File: config.mk
export PLATFORM = ihp-sg13g2
export DESIGN_NAME = traffic_control_multi
export DESIGN_NICKNAME = d
export VERILOG_FILES = /design/src/rtl/traffic_control_multi.sv
export SDC_FILE = /design/constraint.sdc
export NUM_CORES = 1
export LEC_CHECK = 0
export ABC_AREA = 1
export BUFFER_PORTS_ARGS = -buffer_cell sg13g2_buf_2
export CORE_AREA = 18 18 81 84
export CTS_CLUSTER_DIAMETER = 200
export DETAILED_ROUTE_END_ITERATION = 8
export DIE_AREA = 0 0 99 102
export HOLD_SLACK_MARGIN = 0.03
export PLACE_DENSITY_LB_ADDON = 0.3
export RECOVER_POWER = 50
export SKIP_LAST_GASP = 1
export SYNTH_ARGS = -nofsm -noshare
export SYNTH_HDL_FRONTEND = slang
export SYNTH_SLANG_ARGS = --single-unit
export TNS_END_PERCENT = 50
File: constraint.sdc
create_clock -name clock -period 3 [get_ports clock]
set_input_delay 0.3 -clock clock [delete_from_list [all_inputs] [get_ports clock]]
set_output_delay 0.3 -clock clock [all_outputs]
set_load 0.005 [all_outputs]
File: src/rtl/traffic_control_multi.sv
// Highway plus NUM_SIDE side-road signal controller.
// Sticky side requests are served round-robin, one per highway green.
module traffic_control_multi #(
    parameter int NUM_SIDE       = 2,
    parameter int MIN_GREEN      = 4,
    parameter int Y2R_CYCLES     = 3,
    parameter int R2G_CYCLES     = 2,
    parameter int MAX_SIDE_GREEN = 8,
    localparam int SW = (NUM_SIDE > 1) ? $clog2(NUM_SIDE) : 1
) (
    input  logic                  clock,
    input  logic                  clear_n,
    input  logic [NUM_SIDE-1:0]   x,
    output logic [1:0]            hwy,
    output logic [2*NUM_SIDE-1:0] side,
    output logic [SW-1:0]         sel,
    output logic [2:0]            phase
);

    localparam int M1    = (MIN_GREEN > Y2R_CYCLES) ? MIN_GREEN : Y2R_CYCLES;
    localparam int M2    = (M1 > R2G_CYCLES) ? M1 : R2G_CYCLES;
    localparam int MAX_P = (M2 > MAX_SIDE_GREEN) ? M2 : MAX_SIDE_GREEN;
    localparam int TW    = $clog2(MAX_P + 1);

    localparam logic [TW-1:0] T_MG  = TW'(MIN_GREEN - 1);
    localparam logic [TW-1:0] T_Y2R = TW'(Y2R_CYCLES - 1);
    localparam logic [TW-1:0] T_R2G = TW'(R2G_CYCLES - 1);
    localparam logic [TW-1:0] T_MSG = TW'(MAX_SIDE_GREEN - 1);

    localparam logic [1:0] RED    = 2'd0;
    localparam logic [1:0] YELLOW = 2'd1;
    localparam logic [1:0] GREEN  = 2'd2;

    typedef enum logic [2:0] {
        HG  = 3'd0,
        HY  = 3'd1,
        AR1 = 3'd2,
        SG  = 3'd3,
        SY  = 3'd4,
        AR2 = 3'd5
    } state_e;

    state_e              state_q, state_d;
    logic [TW-1:0]       timer_q, timer_d;
    logic [NUM_SIDE-1:0] req_q, req_d;
    logic [SW-1:0]       sel_q, sel_d;
    logic [NUM_SIDE-1:0] pending;
    logic [SW-1:0]       rr_sel;

    assign pending = req_q | x;

    // First pending side after the one last served, wrapping around.
    always_comb begin
        logic          found;
        logic [SW-1:0] idx;
        int            n;
        rr_sel = sel_q;
        found  = 1'b0;
        idx    = '0;
        n      = 0;
        for (int k = 1; k <= NUM_SIDE; k++) begin
            n   = (int'(sel_q) + k) % NUM_SIDE;
            idx = SW'(n);
            if (!found && pending[idx]) begin
                found  = 1'b1;
                rr_sel = idx;
            end
        end
    end

    always_comb begin
        state_d = state_q;
        req_d   = req_q | x;
        sel_d   = sel_q;
        timer_d = timer_q + 1'b1;
        case (state_q)
            HG: begin
                if (timer_q == '1) timer_d = timer_q;
                if (timer_q >= T_MG && |pending) begin
                    state_d = HY;
                    sel_d   = rr_sel;
                end
            end
            HY:  if (timer_q == T_Y2R) state_d = AR1;
            AR1: begin
                if (timer_q == T_R2G) begin
                    state_d       = SG;
                    req_d[sel_q]  = 1'b0;
                end
            end
            SG: begin
                req_d[sel_q] = req_q[sel_q];
                if (!x[sel_q] || timer_q == T_MSG) state_d = SY;
            end
            SY:  if (timer_q == T_Y2R) state_d = AR2;
            AR2: if (timer_q == T_R2G) state_d = HG;
            default: state_d = HG;
        endcase
        if (state_d != state_q) timer_d = '0;
    end

    always_ff @(posedge clock or negedge clear_n) begin
        if (!clear_n) begin
            state_q <= HG;
            timer_q <= '0;
            req_q   <= '0;
            sel_q   <= SW'(NUM_SIDE - 1);
        end else begin
            state_q <= state_d;
            timer_q <= timer_d;
            req_q   <= req_d;
            sel_q   <= sel_d;
        end
    end

    always_comb begin
        logic [1:0] s_lamp;
        hwy    = RED;
        s_lamp = RED;
        side   = '0;
        case (state_q)
            HG:      hwy    = GREEN;
            HY:      hwy    = YELLOW;
            SG:      s_lamp = GREEN;
            SY:      s_lamp = YELLOW;
            default: hwy    = RED;
        endcase
        for (int i = 0; i < NUM_SIDE; i++) begin
            if (SW'(i) == sel_q) side[2*i +: 2] = s_lamp;
        end
    end

    assign sel   = sel_q;
    assign phase = state_q;

endmodule

File: ihp-sg13g2_excerpts/config.mk
# Excerpt of ihp-sg13g2/config.mk
# The design's config.mk overrides what is set with ?=.
export DONT_USE_CELLS += \
sg13g2_lgcp_1 \
sg13g2_sighold \
sg13g2_slgcp_1 \
sg13g2_dfrbp_2
export CORE_MARGIN ?= 17.5
export PLACE_DENSITY ?= 0.65
export MIN_ROUTING_LAYER    ?= Metal2
export MAX_ROUTING_LAYER    ?= Metal5
File: ihp-sg13g2_excerpts/tech.lef
# Excerpt of ihp-sg13g2/lef/sg13g2_tech.lef
LAYER Metal1
  TYPE ROUTING ;
  DIRECTION HORIZONTAL ;
  PITCH 0.42 ;
  WIDTH 0.16 ;
END Metal1
LAYER Metal2
  TYPE ROUTING ;
  DIRECTION VERTICAL ;
  PITCH 0.48 ;
  WIDTH 0.20 ;
END Metal2
LAYER Metal3
  TYPE ROUTING ;
  DIRECTION HORIZONTAL ;
  PITCH 0.42 ;
  WIDTH 0.20 ;
END Metal3
LAYER Metal4
  TYPE ROUTING ;
  DIRECTION VERTICAL ;
  PITCH 0.48 ;
  WIDTH 0.20 ;
END Metal4
LAYER Metal5
  TYPE ROUTING ;
  DIRECTION HORIZONTAL ;
  PITCH 0.42 ;
  WIDTH 0.20 ;
END Metal5
# Excerpt of ihp-sg13g2/lef/sg13g2_stdcell.lef
SITE CoreSite
  CLASS CORE ;
  SIZE 0.48 BY 3.78 ;
END CoreSite
File: ihp-sg13g2_excerpts/setRC.tcl
# Excerpt of ihp-sg13g2/setRC.tcl
# kohm/um and pF/um, for estimates until the routed wires are extracted.
set_layer_rc -layer Metal2 -resistance 2.53519E-03 -capacitance 1.69121E-04
set_layer_rc -layer Metal3 -resistance 1.54329E-03 -capacitance 1.82832E-04
set_layer_rc -layer Metal4 -resistance 6.31424E-04 -capacitance 1.66454E-04
set_layer_rc -layer Metal5 -resistance 6.84051E-04 -capacitance 8.57431E-05
set_wire_rc -signal -resistance 2.07259E-03 -capacitance 1.73072E-04
set_wire_rc -clock -resistance 2.48603E-03 -capacitance 1.44812E-04
File: ihp-sg13g2_excerpts/cells.lib
/* Parts of the Liberty data used for synthesis and timing (excerpt, values as in the source).
   Cells: for some kinds of gate, the type with the most instances after synthesis of run 1. Some
   cells of the worst setup path after layout of run 1 are included. Delay tables are given for some
   arcs of that path, cut to the rows and columns near its slews and loads. The other tables are
   samples, cut to their first index points. Everything else is left out. */
/* ihp-sg13g2/lib/sg13g2_stdcell_typ_1p20V_25C.lib */
library (sg13g2_stdcell_typ_1p20V_25C) {
  delay_model : table_lookup;
  capacitive_load_unit (1,pf);
  leakage_power_unit : "1pW";
  time_unit : "1ns";
  voltage_unit : "1V";
  input_threshold_pct_fall : 50;
  input_threshold_pct_rise : 50;
  nom_temperature : 25;
  nom_voltage : 1.2;
  output_threshold_pct_fall : 50;
  output_threshold_pct_rise : 50;
  slew_lower_threshold_pct_fall : 20;
  slew_lower_threshold_pct_rise : 20;
  slew_upper_threshold_pct_fall : 80;
  slew_upper_threshold_pct_rise : 80;
  operating_conditions (sg13g2_stdcell_typ_1p20V_25C) {
    process : 1;
    temperature : 25;
    voltage : 1.2;
  }
  power_lut_template (POWER_7x7ds1) {
    variable_1 : input_transition_time;
    variable_2 : total_output_net_capacitance;
  }
  lu_table_template (TIMING_DELAY_7x7ds1) {
    variable_1 : input_net_transition;
    variable_2 : total_output_net_capacitance;
  }
  power_lut_template (passive_POWER_7x1ds1) {
    variable_1 : input_transition_time;
  }
  cell (sg13g2_dfrbpq_1) {
    area : 48.9888;
    cell_leakage_power : 510.516;
    pin (Q) {
      direction : "output";
      function : "IQ";
      max_capacitance : 0.3;
      timing () {
        related_pin : "CLK";
        timing_sense : non_unate;
        timing_type : rising_edge;
        cell_rise (TIMING_DELAY_7x7ds1) {
          index_1 ("0.0186, 0.0966");
          index_2 ("0.0234, 0.039, 0.0648");
          values ( \
            "0.221556, 0.264872, 0.336742", \
            "0.259702, 0.303134, 0.374646" \
          );
        }
      }
    }
    pin (CLK) {
      direction : "input";
      capacitance : 0.00276968;
      internal_power () {
        rise_power (passive_POWER_7x1ds1) {
          index_1 ("0.0186, 0.0966, 0.174");
          values ( \
            "0.0110468, 0.0106605, 0.0106869" \
          );
        }
      }
    }
    pin (D) {
      direction : "input";
      capacitance : 0.00141962;
    }
    pin (RESET_B) {
      direction : "input";
      capacitance : 0.00508666;
    }
    ff (IQ,IQN) {
      clear : "RESET_B'";
      clocked_on : "CLK";
      next_state : "D";
    }
  }
  cell (sg13g2_inv_1) {
    area : 5.4432;
    cell_leakage_power : 63.0032;
    pin (Y) {
      direction : "output";
      function : "!(A)";
      max_capacitance : 0.3;
    }
    pin (A) {
      direction : "input";
      capacitance : 0.00286745;
    }
  }
  cell (sg13g2_nand2_1) {
    area : 7.2576;
    cell_leakage_power : 81.2456;
    pin (Y) {
      direction : "output";
      function : "!(A*B)";
      max_capacitance : 0.3;
      timing () {
        related_pin : "A";
        timing_sense : negative_unate;
        timing_type : combinational;
        cell_fall (TIMING_DELAY_7x7ds1) {
          index_1 ("0.0966, 0.174");
          index_2 ("0.001, 0.0234");
          values ( \
            "0.0529312, 0.165599", \
            "0.0657727, 0.201198" \
          );
        }
      }
      internal_power () {
        related_pin : "B";
        rise_power (POWER_7x7ds1) {
          index_1 ("0.0186, 0.0966, 0.174");
          index_2 ("0.001, 0.0234, 0.039");
          values ( \
            "0.00191815, 0.00206323, 0.00203896", \
            "0.00176814, 0.00192937, 0.00193448", \
            "0.00188254, 0.00186873, 0.00190522" \
          );
        }
      }
    }
    pin (A) {
      direction : "input";
      capacitance : 0.00288593;
    }
    pin (B) {
      direction : "input";
      capacitance : 0.00297812;
    }
  }
  cell (sg13g2_nand2_2) {
    area : 10.8864;
    pin (Y) {
      direction : "output";
      function : "!(A*B)";
      max_capacitance : 0.6;
      timing () {
        related_pin : "B";
        timing_sense : negative_unate;
        timing_type : combinational;
        cell_fall (TIMING_DELAY_7x7ds1) {
          index_1 ("0.0966, 0.174, 0.3294");
          index_2 ("0.001, 0.0468");
          values ( \
            "0.0573555, 0.170153", \
            "0.0707263, 0.201703", \
            "0.0874377, 0.253501" \
          );
        }
      }
    }
    pin (A) {
      direction : "input";
      capacitance : 0.00559162;
    }
    pin (B) {
      direction : "input";
      capacitance : 0.00571313;
    }
  }
  cell (sg13g2_nand3_1) {
    area : 9.072;
    pin (Y) {
      direction : "output";
      function : "!(A*B*C)";
      max_capacitance : 0.3;
      timing () {
        related_pin : "A";
        timing_sense : negative_unate;
        timing_type : combinational;
        cell_rise (TIMING_DELAY_7x7ds1) {
          index_1 ("0.0966, 0.174");
          index_2 ("0.001, 0.0234, 0.039");
          values ( \
            "0.0492942, 0.132368, 0.176997", \
            "0.0610425, 0.166523, 0.216295" \
          );
        }
      }
    }
    pin (A) {
      direction : "input";
      capacitance : 0.00287977;
    }
    pin (B) {
      direction : "input";
      capacitance : 0.00300949;
    }
    pin (C) {
      direction : "input";
      capacitance : 0.00297917;
    }
  }
  cell (sg13g2_nor2_1) {
    area : 7.2576;
    cell_leakage_power : 82.9235;
    pin (Y) {
      direction : "output";
      function : "!(A+B)";
      max_capacitance : 0.3;
      timing () {
        related_pin : "B";
        timing_sense : negative_unate;
        timing_type : combinational;
        cell_rise (TIMING_DELAY_7x7ds1) {
          index_1 ("0.0186, 0.0966");
          index_2 ("0.001, 0.0234");
          values ( \
            "0.0354437, 0.167884", \
            "0.0583183, 0.203188" \
          );
        }
      }
    }
    pin (A) {
      direction : "input";
      capacitance : 0.00304068;
    }
    pin (B) {
      direction : "input";
      capacitance : 0.00291906;
    }
  }
}
# Cells and area after synthesis of run 1, for the excerpt's cell types
[synth_cell_usage] lib_cell="nand2_1" count=17 area_um2=123.4
[synth_cell_usage] lib_cell="inv_1" count=12 area_um2=65.3
[synth_cell_usage] lib_cell="nor2_1" count=11 area_um2=79.8
[synth_cell_usage] lib_cell="dfrbpq_1" count=10 area_um2=489.9
[synth_cell_usage] lib_cell="nand3_1" count=7 area_um2=63.5
[synth_cell_usage] lib_cell="nand2_2" count=2 area_um2=21.8
[synth_cell_usage] lib_cell="types not in the excerpt (12)" count=30 area_um2=310.3
[synth_cell_usage] lib_cell="all cells" count=89 area_um2=1154.0

# Slew, load and delay along the final worst setup path of run 1
# With extracted wires. A load is pins plus wire; the timer also models wire resistance, so a delay can differ from the table's value at that load.
[layout_path_start] path_kind="reg-to-reg" launch_clk_at_ns=0.1708
[layout_arcs] lib_cell="dfrbpq_1" pins="CLK -> Q" edges="rise -> rise" input_wire_delay_ns=0.0000 input_transition_ns=0.0599 load_pF=0.0255 arc_delay_ns=0.2474 t_out_ns=0.4182
[layout_arcs] lib_cell="nand2_2" pins="B -> Y" edges="rise -> fall" input_wire_delay_ns=0.0003 input_transition_ns=0.1093 load_pF=0.0078 arc_delay_ns=0.0767 t_out_ns=0.4952
[layout_arcs] lib_cell="nor2_1" pins="B -> Y" edges="fall -> rise" input_wire_delay_ns=0.0000 input_transition_ns=0.0489 load_pF=0.0130 arc_delay_ns=0.1177 t_out_ns=0.6130
[layout_arcs] lib_cell="nand2_1" pins="A -> Y" edges="rise -> fall" input_wire_delay_ns=0.0002 input_transition_ns=0.1243 load_pF=0.0181 arc_delay_ns=0.1496 t_out_ns=0.7627
[layout_arcs] lib_cell="nand3_1" pins="A -> Y" edges="fall -> rise" input_wire_delay_ns=0.0003 input_transition_ns=0.1288 load_pF=0.0154 arc_delay_ns=0.1135 t_out_ns=0.8765
[layout_arcs] lib_cell="nand3_1" pins="B -> Y" edges="rise -> fall" input_wire_delay_ns=0.0001 input_transition_ns=0.0925 load_pF=0.0061 arc_delay_ns=0.1106 t_out_ns=0.9871
[layout_arcs] lib_cell="nand2_1" pins="A -> Y" edges="fall -> rise" input_wire_delay_ns=0.0001 input_transition_ns=0.0784 load_pF=0.0034 arc_delay_ns=0.0473 t_out_ns=1.0345
[layout_arcs] lib_cell="nand3_1" pins="A -> Y" edges="rise -> fall" input_wire_delay_ns=0.0000 input_transition_ns=0.0357 load_pF=0.0154 arc_delay_ns=0.1386 t_out_ns=1.1731
[layout_arcs] lib_cell="nor2b_1" pins="A -> Y" edges="fall -> rise" input_wire_delay_ns=0.0002 input_transition_ns=0.1474 load_pF=0.0038 arc_delay_ns=0.0864 t_out_ns=1.2597
[layout_capture] arrival_ns=1.2597 t_required_ns=3.0474 setup_slack_ns=1.7877

==> impl_results.md, run 1 <==
- Register bit total from synthesis: 10
- Peak supply drop: 1.36 mV
- Top post-synthesis cells by area: dfrbpq_1 42%, nand2_1 11%, nor2_1 6.9%
- Final hold viol count: 0
- Share of layout cells above drive strength 1: 0.189
- WS Path Type: reg -> reg
- Skew final: 1.05 ps
- I/O Pins: 14
- DRC violations left: 0
- First-pass GRT wire length: around 3.8 mm
- Vias per Instance: 5.59
- Area of the mapped netlist: between 1000 and 1500 um^2
- Clock transition at the registers of the reported paths: roughly 60 ps
- Max-fanout violation count: 0
- Placeable Area: 4010 um^2
- Register area share after synthesis: 0.425
- Min-Delay Path Class: reg -> reg
- Worst Hold Path EP: req_q[0]
- GRT Util Overall: 0.0349
- H-tree Lvls: 1
- Synth warn: 1
- Vias in the first global route: approximately 650
- Drt wl/cell: 21.0 um
- Critical Path AT: between 1000 and 1500 ps
- Initial antenna violation count: 0
- Routed wire length: between 2 and 2.5 mm
- Via count: a little under 600
- Largest net degree at the start of global routing: 8
- Final nets: between 100 and 150
- Number of max-slew violations in the final report: 0
- Minimum clock period: between 1000 and 1500 ps
- Reg-to-Reg End: timer_q[3]
- Footprint of the multi-input gates: ~570 um^2
- Reg2Reg Setup Slack: 1790 ps
- Slew @ Worst Pin: approximately 220 ps
- Grt ovf: 0
- DRT antenna net count: 0
- Post-synthesis mux area share: 0
- CP Data Required Time: approximately 3100 ps
- Max-Cap Viols: 0
- Die height: slightly above 100 um
- Synth Instances: between 80 and 90
- Die ar.: around 10000 um^2
- Highest-delay cell along the critical path: dfrbpq_1
- Simple-gate portion of the synthesized area: 0.431
- Worst-path cell chain: nand2_2, nor2_1, nand2_1, nand3_1, nand3_1, nand2_1, nand3_1, nor2b_1
- Synth top area share: 0.425
- Final setup fails: 0
- Layout Utilization: 0.322
- CTS root buffer: buf_2
- Tapcells inserted: 0
- Deepest clock path buffer count: 2
- Hold_sp: req_q[0]
- Status: finished, final reports clean
- Input/output buffers: 13
- Startpoint class of the critical path: flop
- Post-synth cell types: 18
- Worst setup EP type: flop
- Clk Latency, worst-skew pair: approximately 170 ps
- TritonRoute pass-1 iters: 4
- Max frequency: just over 800 MHz
- Die width: around 99 um
- Ys flop type: dfrbpq_1
- TritonCTS buffer count: 3
- Layout area overhead: 11.9%
- DRT iter0 DRCs: between 40 and 50
- Synth top cells by count: 17 x nand2_1, 12 x inv_1, 11 x nor2_1
- Worst-path fanout max: 5
- Hold Slack: 320 ps
- Worst path max stage delay: 250 ps
- Synth area leader: dfrbpq_1
- Fillers: approximately 290
- Hold Buf Count CTS: 0
- RSZ-0062 raised after global routing: false
- Post_cts resized: 0
- Worst reg2reg startpoint: timer_q[0]
- Row cnt: 17
- Power Density: roughly 400 nW/um^2
- Total power draw: ~0.52 mW
- FF-to-FF path depth: 8
- Static leakage: about 170 nW
- Final Cycle Share: 0.404
- Post-DP HPWL: around 1.8 mm
- Main combinational cell family by area after synthesis: simple AND/OR/NAND/NOR gates
- Post-CTS Setup Inserts: 0
- Crit path top cell by count: nand3_1
- Ant diodes: 0
- Initial Utilization: 0.288
- Syn_nets: 93
- Clk sink count: 10
- Max_slew headroom: 0.914
- Sequential Area: ~490 um^2
- Post-synthesis xor/xnor area fraction: 0
- TritonCTS clock tree: done
- Syn Area/Cell: about 13 um^2
- Gpl congestion: ~0.49
- Setup TNS: 0 ps
- Post-synthesis compound-gate area fraction: 0.0723
- Placed Cells: 103
- Post-Layout Cell Count: about 110
- Worst hold path depth: 2
- Most instantiated library cell after synthesis: nand2_1
==> cells by family after synthesis <==
group,count (synthesis)
AO/OA/AOI/OAI,8
buffers and inverters,14
flip-flops,10
AND/OR/NAND/NOR,57
==> placed cells by master (no fill, tap or decap), drive strengths merged <==
cell type / netlist / final
nand3b: 1 / 1
nor2b: 7 / 7
or2: 1 / 1
dfrbpq: 10 / 10
nor3: 6 / 6
a21oi: 4 / 4
a221oi: 2 / 2
o21ai: 2 / 2
nor2: 15 / 15
buf: 0 / 17
nand3: 7 / 7
nand2: 19 / 19
inv: 14 / 14
nand4: 1 / 1
==> worst max-delay path by stage <==
stage,startpoint,to,cells past startpoint
after detailed placement,x[1],timer_q[3],9
final,timer_q[0],timer_q[3],8
after global placement,x[1],timer_q[3],9
after floorplan,x[1],timer_q[0],8
after CTS,phase[2],side[2],5
after global routing,timer_q[0],timer_q[3],8
==> registers in the layout, indices dropped and copies added, names as in the netlist <==
register / flops
sel: 1
timer_q: 4
req_q: 2
phase: 3
==> layout make-up <==
cell class              count  share of cell area
inverters                  14              0.0646
clock buffers               3              0.0211
flip-flops and latches     10               0.379
repair buffers             14              0.0913
multi-input cells          65               0.444
==> where the power goes <==
part,switching (mW),internal (mW)
Sequential,0.0349,0.237
Clock,0.0309,0.0200
Combinational,0.112,0.0825
Total,0.178,0.340
==> per-stage QoR <==
| stage | setup WS [ps] | cell area, um^2 |
|---|---|---|
| 3_3_place_gp | 1780 | 1280 |
| 3_5_place_dp | 1780 | 1280 |
| 6_report | 1790 | 1290 |
| 5_1_grt | 1640 | 1290 |
| 4_1_cts | 1790 | 1310 |
| 2_1_floorplan | 1980 | 1150 |
==> per-layer routing <==
metal,vias up,track usage,wire [um]
Metal5,-,0,0
Metal1,326,-,-
Metal3,3,0.0498,966
Metal2,264,0.0945,1240
Metal4,0,0,21
==> worst max-delay path: cells and delay by family, from the launching register on <==
kind / cells / cell delay, ps
and+or+nand+nor: 8 / 850
DFF: 1 / 250
No activity file was read; power rests on OpenSTA's default activity.
==> inputs of run 2 (changes only) <==
==> constraint.sdc (replaced) <==
create_clock -name clock -period 1 [get_ports clock]
set_input_delay 0.1 -clock clock [delete_from_list [all_inputs] [get_ports clock]]
set_output_delay 0.1 -clock clock [all_outputs]
set_load 0.005 [all_outputs]
==> run 2 against run 1 <==
Net effect: the run now ends with setup timing unresolved; critical path depth unchanged; maximum frequency increased by 13%; flip-flop and latch count unchanged; first-iteration DRC count unchanged; routed wire length increased by 7.4%.
==> impl_results.md, run 2 (same netlist as run 1, synthesis figures left out) <==
- Max_slew headroom: 0.936
- Critical Path Start: phase[1]
- Hold_sp: x[0]
- GRT Util Overall: 0.0365
- Drt wl/cell: between 15 and 20 um
- Deepest clock path buffer count: 2
- Worst-path fanout max: 6
- Largest net degree at the start of global routing: 7
- Static leakage: approximately 160 nW
- Die height: roughly 100 um
- Tapcells inserted: 0
- Final Cycle Share: 1.07
- Final hold viol count: 0
- Ant diodes: 0
- Setup WS post-layout: -70.0 ps
- Hold Buf Count CTS: 0
- Skew final: about 5.0 ps
- Status: finished with violations
- CP Data Required Time: approximately 1000 ps
- Startpoint class of the critical path: flop
- Setup TNS: -289 ps
- TritonCTS buffer count: 3
- H-tree Lvls: 1
- TritonCTS clock tree: done
- Die ar.: 10100 um^2
- Vias in the first global route: ~710
- Slew @ Worst Pin: ~160 ps
- First-pass GRT wire length: 4.04 mm
- DRC violations left: 0
- Die width: ~99 um
- Clk Latency, worst-skew pair: between 150 and 200 ps
- DRT antenna net count: 0
- Commonest cells after routing, fill and taps aside: 32 x buf_1, 15 x buf_2, 14 x nand2_1, 10 x inv_1, 9 x nor2_1
- Row cnt: 17
- Layout area overhead: 35.4%
- Routed wire length: 2.39 mm
- Failing checks: setup timing
- Grt ovf: 0
- Final nets: 142
- CTS root buffer: buf_2
- Input/output buffers: 13
- Worst setup EP type: flop
- Max frequency: 935 MHz
- Clock transition at the registers of the reported paths: about 60 ps
- Peak supply drop: 8.70 mV
- RSZ-0062 raised after global routing: true
- Clk sink count: 10
- Max-Cap Viols: 0
- Initial Utilization: 0.288
- Via count: about 700
- Vias per Instance: about 5.0
- Max FFs per register: 4
- Worst reg2reg startpoint: phase[1]
- DP Area: between 1000 and 1500 um^2
- Max-fanout violation count: 0
- WS Path Type: reg -> reg
- DRT iter0 DRCs: between 40 and 50
- Share of layout cells above drive strength 1: 0.294
- Commonest non-fill, non-tap cell in the layout: buf_1
- Placeable Area: 4010 um^2
- Minimum clock period: between 1000 and 1500 ps
- Power Density: between 1000 and 1500 nW/um^2
- Critical Path AT: approximately 1100 ps
- I/O Pins: 14
- Number of max-slew violations in the final report: 0
- Initial antenna violation count: 0
- Min-Delay Path Class: in -> reg
- TritonRoute pass-1 iters: 4
- Post-route cell area: ~1600 um^2
- Gpl congestion: 0.505
- Final setup fails: 5
- Largest register by flop count: timer_q
- Post-DP HPWL: 1.95 mm
[run 2: worst max-delay path, cell delays in order (launching register included)]
cell	delay [ps]
dfrbpq_2	240
inv_4	40
nor3_2	100
nand3_1	160
nand2_1	60
nor2_1	40
nor2b_1	60
nand3_1	170
nor2b_1	80
[run 2: power breakdown]
group / switching, mW / internal (mW) / total [mW]
Clock: 0.0781 / 0.0596 / 0.138
Sequential: 0.0974 / 0.730 / 0.828
Combinational: 0.445 / 0.405 / 0.849
[run 2: worst paths after layout]
kind / cells past startpoint / endpoint / slack [ps]
max reg2reg: 8 / timer_q[1] / -70
max: 8 / timer_q[1] / -70
max in group asynchronous: 2 / timer_q[2] / 570
min in group asynchronous: 1 / phase[2] / 200
min: 3 / req_q[0] / 180
min reg2reg: 2 / req_q[0] / 310
[run 2: metal layers]
| layer | track usage | vias up | routed length [um] |
|---|---|---|---|
| Metal1 | - | 387 | - |
| Metal2 | 0.100 | 281 | 1400 |
| Metal3 | 0.0509 | 12 | 954 |
| Metal4 | 0 | 0 | 36 |
| Metal5 | 0 | - | 0 |
[run 2: layout make-up]
type / count / area (um^2)
Inverter: 14 / 87.1
Multi-Input combinational cell: 65 / 604
Fill cell: 271 / 2450
Clock buffer: 3 / 27.2
Timing Repair Buffer: 44 / 341
Sequential cell: 10 / 503
[run 2: timing repair]
| item | in CTS | in global routing |
|---|---|---|
| setup buffers | 4 | 1 |
| gates resized for setup | 14 | 1 |
| hold endpoints to repair | 0 | 0 |
| pin swaps | 8 | 2 |
| endpoints found under the setup margin | 8 | 9 |
[run 2: through the flow]
step / hold WS, ps / std cells / utilization / setup slack (ps) / total power, mW
after floorplan: 197 / 89 / - / 6.09 / 1.21
after global placement: 303 / 128 / 0.364 / -60.4 / 1.55
after detailed placement: 302 / 128 / 0.364 / -85.0 / 1.56
after CTS: 148 / 135 / 0.388 / -52.5 / 1.81
after global routing: 182 / 136 / 0.390 / -185 / 1.97
final: 178 / 136 / 0.390 / -70.0 / 1.81
==> inputs of run 3 (changes only) <==
--- a/config.mk
+++ b/config.mk
@@ -7,14 +7,16 @@
 export LEC_CHECK = 0
 export ABC_AREA = 1
 export BUFFER_PORTS_ARGS = -buffer_cell sg13g2_buf_2
+export CAP_MARGIN = 25
 export CORE_AREA = 18 18 81 84
 export CTS_CLUSTER_DIAMETER = 200
 export DETAILED_ROUTE_END_ITERATION = 8
 export DIE_AREA = 0 0 99 102
 export HOLD_SLACK_MARGIN = 0.03
-export PLACE_DENSITY_LB_ADDON = 0.3
+export PLACE_DENSITY = 0.55
 export RECOVER_POWER = 50
 export SKIP_LAST_GASP = 1
+export SLEW_MARGIN = 5
 export SYNTH_ARGS = -nofsm -noshare
 export SYNTH_HDL_FRONTEND = slang
 export SYNTH_SLANG_ARGS = --single-unit
==> run 3 against run 2 <==
Net effect: sequential power about the same; the run still ends with setup timing unresolved; highest routed layer unchanged; combinational power increased by 6.4%; largest cell class unchanged; first-iteration DRC count shrank 4.2%; critical endpoint is now timer_q[3]; count of clock-buffer cells in the layout unchanged; maximum frequency decreased by 0.68%; hold slack improved by 23 ps; cell count rose by 5.1%; utilization rose by 1.9 points.
==> impl_results.md, run 3 (same netlist as run 1, synthesis figures left out) <==
- Status: finished with violations
- Failing checks: setup timing
- Die width: a little under 100 um
- Total power draw: roughly 1.9 mW
- DRT antenna net count: 0
- Max-fanout violation count: 0
- Metal2 wire length: roughly 1.6 mm
- Peak supply drop: around 5.7 mV
- Max-Cap Viols: 0
- Initial Utilization: 0.288
- Max_slew headroom: 0.937
- Die height: 102 um
- Setup WS post-layout: -77.4 ps
- Sequential Area: 503 um^2
- Number of max-slew violations in the final report: 0
- Critical Path AT: approximately 1100 ps
- Routed wire length on Metal3: approximately 980 um
- Worst path max stage delay: between 200 and 250 ps
- Layout Utilization: 0.409
- Post-Layout Cell Count: approximately 140
- Ant diodes: 0
- Vias in the first global route: 709
- Pre-CTS WS: -98.8 ps
- DRT iter0 DRCs: 46
- Share of layout cells above drive strength 1: 0.329
- I/O Pins: 14
- Final Cycle Share: 1.08
- Max FFs per register: 4
- CP Data Required Time: slightly above 1000 ps
- Clock transition at the registers of the reported paths: approximately 70 ps
- Power Density: roughly 1100 nW/um^2
- Skew final: about 11 ps
- TritonCTS clock tree: done
- Max frequency: between 900 and 1000 MHz
- RSZ-0062 raised after global routing: true
- DRC violations left: 0
- Final setup fails: 6
- Worst setup EP type: flop
- Clk sink count: 10
- Routed wire length: between 2 and 3 mm
- Gpl congestion: around 0.49
- H-tree Lvls: 1
- Metal4 wire length: between 30 and 40 um
- Via count: 725
- Minimum clock period: roughly 1100 ps
- Fillers: around 280
- WS Path Type: reg -> reg
- CTS root buffer: buf_2
- DP Area: around 1400 um^2
- Die ar.: around 10000 um^2
- Hold Buf Count CTS: 0
- Post-DP HPWL: about 2 mm
- Grt ovf: 0
- Tapcells inserted: 0
- Final nets: approximately 150
- Highest-delay cell along the critical path: dfrbpq_2
- Worst-path fanout max: 6
- Setup TNS: -302 ps
- GRT Util Overall: 0.0384
- Static leakage: between 150 and 200 nW
- Min-Delay Path Class: in -> async
- Final hold viol count: 0
- First-pass GRT wire length: around 4.2 mm
- Drt wl/cell: between 15 and 20 um
- Input/output buffers: 13
- TritonRoute pass-1 iters: 4
- Worst-path cell chain: inv_4, nor3_2, nand3_1, buf_1, nand4_1, nand3_1, nor2b_1
- Hold Slack: around 200 ps
- Initial antenna violation count: 0
- Placeable Area: roughly 4000 um^2
- Deepest clock path buffer count: 2
- Largest net degree at the start of global routing: 7
- Crit path top cell by count: nand3_1
- Commonest non-fill, non-tap cell in the layout: buf_1
- Row cnt: 17
- Post-route cell area: approximately 1600 um^2
- Commonest cells after routing, fill and taps aside: 36 x buf_1, 18 x buf_2, 14 x nand2_1, 9 x inv_1, 8 x nor2_1
- Vias per Instance: roughly 5
- Footprint of the multi-input gates: ~620 um^2
- Startpoint class of the critical path: flop
- Layout area overhead: 42.0%
- Clk Latency, worst-skew pair: 160 ps
- Largest register by flop count: timer_q
- Placed Cells: 125
- TritonCTS buffer count: 3
- Slew @ Worst Pin: 158 ps
run 3: cell types whose count changed in the layout (fill, tap and decap cells not counted), sizes merged:
cell	previous run	this run
buf	47	54
run 3: where the power goes:
group | internal [mW] | switching, mW | total (mW)
clock | 0.0597 | 0.0815 | 0.141
combinational | 0.428 | 0.475 | 0.903
sequential | 0.730 | 0.0959 | 0.826
total | 1.22 | 0.652 | 1.87
run 3: timing repair:
item                       CTS  global route
setup buffers               10             8
pin swaps                   11             8
resized for setup           16             6
setup endpoints to repair    8            10
run 3: layout make-up:
type	count	share of cell area
Sequential cell	10	0.307
Clock buffer	3	0.0166
Inverter	14	0.0565
Timing Repair Buffer	51	0.243
Multi-Input combinational cell	65	0.378
run 3: critical path: cells and delay by family, from the launching register on:
kind	cells	cell delay [ps]
and+or+nand+nor	5	550
buffers and inverters	2	150
DFF	1	240
run 3: final timing paths:
path,depth (start not counted),slack (ps),to,startpoint
min reg2reg,2,330,req_q[1],req_q[1]
max in group asynchronous,2,560,timer_q[1],clear_n
min in group clock,3,200,req_q[0],x[0]
min,1,200,phase[0],clear_n
max reg2reg,7,-80,timer_q[3],phase[1]
max,7,-80,timer_q[3],phase[1]
run 3: per-layer routing:
metal,up-vias,share of wire,global-route usage
Metal3,12,0.38,0.0502
Metal2,310,0.61,0.110
Metal5,-,0,0
Metal4,0,0.014,0
Metal1,403,-,-
